### config.mk
export PLATFORM = ihp-sg13g2
export DESIGN_NAME = gpio_in_irq
export DESIGN_NICKNAME = d
export VERILOG_FILES = /design/src/rtl/gpio_pkg.sv /design/src/rtl/gpio_debounce.sv /design/src/rtl/gpio_in_irq.sv
export SDC_FILE = /design/constraint.sdc
export NUM_CORES = 1
export LEC_CHECK = 0
export BUFFER_PORTS_ARGS = -buffer_cell sg13g2_buf_2
export CELL_PAD_IN_SITES_DETAIL_PLACEMENT = 0
export CELL_PAD_IN_SITES_GLOBAL_PLACEMENT = 2
export CORE_UTILIZATION = 43
export CTS_CLUSTER_DIAMETER = 40
export CTS_CLUSTER_SIZE = 7
export DETAILED_ROUTE_END_ITERATION = 7
export GPL_ROUTABILITY_DRIVEN = 0
export PLACE_DENSITY = 0.93
export SLEW_MARGIN = 20
export SYNTH_ARGS = -nofsm -noshare
export SYNTH_HDL_FRONTEND = slang
export SYNTH_SLANG_ARGS = --single-unit
export TNS_END_PERCENT = 30
### constraint.sdc
create_clock -name clk -period 3.65 [get_ports clk]
set_clock_uncertainty 0.15 [all_clocks]
set_input_delay 0.365 -clock clk [delete_from_list [all_inputs] [get_ports clk]]
set_output_delay 0.365 -clock clk [all_outputs]
set_load 0.03 [all_outputs]
### src/rtl/gpio_pkg.sv
// GPIO shared definitions: default sizing used by the input and output sides.
// Latency: n/a (constants and types only).
// Backpressure: n/a.
package gpio_pkg;

   localparam int GPIO_WIDTH_DEF = 8;   // pins per GPIO block
   localparam int GPIO_DB_W_DEF  = 16;  // debounce counter / db_limit width
   localparam int GPIO_SYNC_DEF  = 2;   // synchroniser depth

   // Edge kinds the input side can latch; software-visible encoding.
   typedef enum logic [1:0] {
      GPIO_EDGE_NONE = 2'b00,
      GPIO_EDGE_RISE = 2'b01,
      GPIO_EDGE_FALL = 2'b10
   } gpio_edge_e;

endpackage : gpio_pkg

### src/rtl/gpio_debounce.sv
// One-pin synchroniser + debounce counter + debounced level flop.
// Latency: level_o follows a pin step SYNC_STAGES-1+max(db_limit_i,1) cycles after capture.
// Backpressure: none; free-running every cycle.
//
// Ports:
//   clk        system clock
//   rst_n      asynchronous active-low reset
//   pin_i      raw pad input, asynchronous to clk
//   db_limit_i consecutive stable cycles required before level_o changes (0 acts as 1)
//   level_o    debounced level
module gpio_debounce
   import gpio_pkg::*;
#(
   parameter int DEBOUNCE_W  = GPIO_DB_W_DEF,
   parameter int SYNC_STAGES = GPIO_SYNC_DEF
) (
   input  logic                  clk,
   input  logic                  rst_n,
   input  logic                  pin_i,
   input  logic [DEBOUNCE_W-1:0] db_limit_i,
   output logic                  level_o
);

   logic [SYNC_STAGES-1:0] sync_q;
   logic [SYNC_STAGES-1:0] sync_d;
   logic [DEBOUNCE_W-1:0]  cnt_q;
   logic [DEBOUNCE_W-1:0]  cnt_d;
   logic                   level_q;
   logic                   level_d;
   logic                   sync_s;
   logic [DEBOUNCE_W-1:0]  limit_eff;
   logic [DEBOUNCE_W:0]    cnt_inc;

   // Pure shift chain: no logic between stages so metastability only has flops to settle through.
   assign sync_d = {sync_q[SYNC_STAGES-2:0], pin_i};
   assign sync_s = sync_q[SYNC_STAGES-1];

   always_comb begin
      limit_eff = (db_limit_i == '0) ? {{(DEBOUNCE_W-1){1'b0}}, 1'b1} : db_limit_i;
      // One extra bit so the increment can never wrap before the compare.
      cnt_inc   = {1'b0, cnt_q} + {{DEBOUNCE_W{1'b0}}, 1'b1};
      cnt_d     = cnt_q;
      level_d   = level_q;
      if (sync_s == level_q) begin
         // Stable or a glitch returned: restart the qualification window.
         cnt_d = '0;
      end else if (cnt_inc >= {1'b0, limit_eff}) begin
         // >= rather than == so a lowered db_limit mid-count commits immediately.
         level_d = sync_s;
         cnt_d   = '0;
      end else begin
         cnt_d = cnt_inc[DEBOUNCE_W-1:0];
      end
   end

   always_ff @(posedge clk or negedge rst_n) begin
      if (!rst_n) begin
         sync_q  <= '0;
         cnt_q   <= '0;
         level_q <= 1'b0;
      end else begin
         sync_q  <= sync_d;
         cnt_q   <= cnt_d;
         level_q <= level_d;
      end
   end

   assign level_o = level_q;

endmodule : gpio_debounce

### src/rtl/gpio_in_irq.sv
// GPIO input side: per-pin sync/debounce, edge detect, W1C pending register, masked irq.
// Latency: pending_o sets 1 cycle after level_o changes; irq_o 1 cycle after pending_o.
// Backpressure: none; edges on an already-pending bit are absorbed.
//
// Ports:
//   clk, rst_n          clock and asynchronous active-low reset
//   gpio_i              raw pad inputs (asynchronous)
//   db_limit            debounce stable-cycle count, 0 behaves as 1
//   rise_en / fall_en   per-pin edge enables into pending
//   irq_mask            per-pin contribution to irq_o
//   clr_valid/clr_bits  one-cycle write-1-to-clear of pending bits
//   level_o             debounced levels
//   pending_o           latched edge events
//   irq_o               registered |(pending_o & irq_mask)
module gpio_in_irq
   import gpio_pkg::*;
#(
   parameter int WIDTH       = GPIO_WIDTH_DEF,
   parameter int DEBOUNCE_W  = GPIO_DB_W_DEF,
   parameter int SYNC_STAGES = GPIO_SYNC_DEF
) (
   input  logic                  clk,
   input  logic                  rst_n,
   input  logic [WIDTH-1:0]      gpio_i,
   input  logic [DEBOUNCE_W-1:0] db_limit,
   input  logic [WIDTH-1:0]      rise_en,
   input  logic [WIDTH-1:0]      fall_en,
   input  logic [WIDTH-1:0]      irq_mask,
   input  logic                  clr_valid,
   input  logic [WIDTH-1:0]      clr_bits,
   output logic [WIDTH-1:0]      level_o,
   output logic [WIDTH-1:0]      pending_o,
   output logic                  irq_o
);

   logic [WIDTH-1:0] level_w;
   logic [WIDTH-1:0] lvl_q;
   logic [WIDTH-1:0] pending_q;
   logic [WIDTH-1:0] pending_d;
   logic             irq_q;
   logic             irq_d;
   logic [WIDTH-1:0] rise;
   logic [WIDTH-1:0] fall;
   logic [WIDTH-1:0] clr_mask;

   for (genvar p = 0; p < WIDTH; p++) begin : g_pin
      gpio_debounce #(
         .DEBOUNCE_W  (DEBOUNCE_W),
         .SYNC_STAGES (SYNC_STAGES)
      ) u_db (
         .clk        (clk),
         .rst_n      (rst_n),
         .pin_i      (gpio_i[p]),
         .db_limit_i (db_limit),
         .level_o    (level_w[p])
      );
   end

   always_comb begin
      rise     = level_w & ~lvl_q;
      fall     = ~level_w & lvl_q;
      clr_mask = clr_valid ? clr_bits : '0;
      // Set terms are OR'd after the clear so a same-cycle edge is never lost.
      pending_d = (pending_q & ~clr_mask) | (rise & rise_en) | (fall & fall_en);
      irq_d     = |(pending_q & irq_mask);
   end

   always_ff @(posedge clk or negedge rst_n) begin
      if (!rst_n) begin
         lvl_q     <= '0;
         pending_q <= '0;
         irq_q     <= 1'b0;
      end else begin
         lvl_q     <= level_w;
         pending_q <= pending_d;
         irq_q     <= irq_d;
      end
   end

   assign level_o   = level_w;
   assign pending_o = pending_q;
   assign irq_o     = irq_q;

endmodule : gpio_in_irq

==> results_dict.tcl <==
set metrics [dict create \
    cap_violations 0 \
    hold_viol 0 \
    num_vias 10700 \
    drive_gt1_share_pct 9.25 \
    finalMaxSlewViolations 0 \
    netlist_instances 1476 \
    finalWirelength_mm 46.9 \
    min_from "fall_en[2]" \
    synth_xor_area_share_pct 8.63 \
    outcome "finished with violations" \
    tap_cells 0 \
    critPathLaunch "g_pin[5].u_db.cnt_q[0]$_DFF_PN0_" \
    vdd_drop_max_mv 5.27 \
    synth_warnings 1 \
    synth.area.mux_share_pct 1.12 \
    synth_comb_area_leader "simple AND/OR/NAND/NOR gates" \
    tightest_slew_ns 0.501 \
    whs_path_depth 3 \
    synthesis.area_sq_mm 0.0210 \
    vias_per_cell 6.76 \
    drtIter0Drc 674 \
    yosysSeqAreaShare_pct 39.4 \
    drv_fanout 1 \
    row_count 58 \
    grt_pass1_wl_mm 71.7 \
    cts.sinks 169 \
    total_power_w 0.00491 \
    n_antenna_cell 0 \
    startpoint_type "register" \
    syn_avg_cell_area_sq_um 14.2 \
    grt_pass1_vias 10500 \
    coreArea_sq_mm 0.0484 \
    cts_buffers 49 \
    r2r-end "g_pin[5].u_db.cnt_q[7]$_DFF_PN0_" \
    final_nets 1641 \
    clkLatencyLatePin_ns 0.38 \
    antenna_found_initial 0 \
    r2r_start "g_pin[5].u_db.cnt_q[0]$_DFF_PN0_" \
    tns_ns 0 \
    htreeDepth 5 \
    power.density_mw_per_mm2 213 \
    period_share_pct 78.8 \
    ios 76 \
    end_kind "register" \
    ys_ff_latch 169 \
    port_buffers 75 \
    layout_common_cells "169 x dfrbpq_1, 135 x nand2_1, 119 x nor2_1, 105 x buf_1, 102 x a21oi_1" \
    synth-compound-area-share_pct 15.0 \
    initial_core_util_pct 43.4 \
    syn_to_final_growth_pct 9.96 \
    setup_viol 0 \
    wl_per_cell_um 29.5 \
    synthSimpleGateAreaFrac_pct 28.2 \
    cts-resized-gates 0 \
    r2r_slack_ns 0.77 \
    cp.arrival_ns 2.97 \
    hpwlAfterDp_mm 36.0 \
    cts_tree "built" \
    grt_use_total_pct 9.30 \
    dieArea_sq_mm 0.0656 \
    fin_crit_ns 2.88 \
    grt_max_degree 17 \
    fillers 2898 \
    criticalPathCategory "register to register" \
    crit_path_max_fanout 8 \
    holdPathEnd "pending_o[2]$_DFF_PN0_" \
    drt-pass1-iter-count 5 \
    cellLeakagePower_nw 1690 \
    crit_required_ns 3.74 \
    grt_setup_unrepaired "no" \
    synth.distinct_cells 33 \
    drc 0 \
    syn_nets 1535 \
    multiInputGateArea_sq_mm 0.0111 \
    ff2ff_path_depth 11 \
    cts.path.max_buffers 3 \
    die_y_um 256 \
    hp-class "input port to register" \
    detail-route-antenna-nets 0 \
    fmax_mhz 348 \
    root_buffer "buf_8" \
    final_common_cell "dfrbpq_1" \
    violations "max-fanout violations" \
    die_x_um 256 \
    slew_headroom_pct 80.0 \
    regArea_sq_mm 0.00828 \
    cts.clk_slew.worst_paths_ns 0.03 \
    overflow 0 \
]
[Yosys cell counts, drive strengths merged]
| library cell | n | area, sq um |
|---|---|---|
| and3 | 13 | 165 |
| nor2 | 119 | 864 |
| or4 | 2 | 29.0 |
| nand3b | 14 | 178 |
| nand2b | 40 | 363 |
| a21oi | 106 | 983 |
| mux2 | 13 | 236 |
| nor4 | 34 | 425 |
| a22oi | 51 | 553 |
| o21ai | 94 | 853 |
| nand3 | 57 | 517 |
| dfrbpq | 169 | 8280 |
| or2 | 16 | 145 |
| nor3 | 70 | 729 |
| xor2 | 51 | 740 |
| inv | 69 | 376 |
| nor2b | 32 | 290 |
| a21o | 19 | 241 |
| nand2 | 136 | 991 |
| or3 | 2 | 25.4 |
| and4 | 16 | 232 |
| buf | 146 | 1240 |
| a221oi | 36 | 523 |
| xnor2 | 74 | 1070 |
| nand4 | 47 | 512 |
| and2 | 50 | 454 |
[metal layers]
layer | vias to the layer above | wire length (um) | track usage [%]
Metal1 | 5450 | - | -
Metal2 | 5052 | 23900 | 22.3
Metal3 | 238 | 21700 | 15.5
Metal4 | 4 | 1230 | 0.0264
Metal5 | - | 30 | 0
[registers in the layout, indices dropped and copies added, names as in the netlist]
register and flops:
irq_o 1, g_pin.u_db.cnt_q 128, g_pin.u_db.sync_q 16, lvl_q 8, g_pin.u_db.level_o 8, pending_o 8
[per-stage QoR]
stage	area, sq um	util [%]	hold WS, ns	worst slack, ns	instances
global placement	21200	43.8	0.0341	0.929	1510
finish	23100	47.8	0.0356	0.774	1589
global route	23100	47.8	0.000781	0.529	1589
floorplan	21000	-	0.0336	1.51	1476
CTS	23000	47.6	0.00365	0.813	1584
detailed placement	21200	43.8	0.0342	0.824	1510
[report_power, final]
group / internal [W] / switching, W / total, W
sequential: 0.00256 / 0.0000472 / 0.00261
clock: 0.00131 / 0.000654 / 0.00196
combinational: 0.000134 / 0.000208 / 0.000342
[repair_timing]
| item | in CTS | in global routing |
|---|---|---|
| hold buffers | 16 | 5 |
| setup buffers | 0 | 0 |
| hold endpoints to repair | 16 | 5 |
| setup endpoints to repair | 0 | 0 |
[how the worst max path moves through the flow]
stage	slack [ns]	cells after the start	end
after global placement	0.93	11	g_pin[5].u_db.cnt_q[8]$_DFF_PN0_
after detailed placement	0.82	11	g_pin[5].u_db.cnt_q[5]$_DFF_PN0_
final	0.77	11	g_pin[5].u_db.cnt_q[7]$_DFF_PN0_
after CTS	0.81	11	g_pin[5].u_db.cnt_q[8]$_DFF_PN0_
after global routing	0.53	11	g_pin[5].u_db.cnt_q[7]$_DFF_PN0_
after floorplan	1.51	12	g_pin[3].u_db.cnt_q[10]$_DFF_PN0_
[layout make-up]
class	count	area share (%)
Sequential cell	169	35.8
Timing Repair Buffer	201	7.72
Clock inverter	9	0.212
Multi-Input combinational cell	1092	48.1
Clock buffer	49	6.51
Inverter	69	1.62
[critical path, cell delays in order, from the launching register on]
cell and delay, ns:
dfrbpq_1 0.26, nand4_1 0.36, nor4_2 0.40, a221oi_1 0.20, nor4_2 0.19, nor2_1 0.08
a221oi_1 0.21, a22oi_1 0.13, nor3_2 0.27, buf_1 0.24, buf_1 0.21, nor3_2 0.05
[logic make-up after synthesis]
| family | after synthesis |
|---|---|
| muxes | 13 |
| DFF | 169 |
| xor gates and xnor gates | 125 |
| AOI/OAI and AO/OA | 306 |
| buffers and inverters | 215 |
| and+or+nand+nor | 648 |
Note: power is estimated with default switching activity, not from simulation.
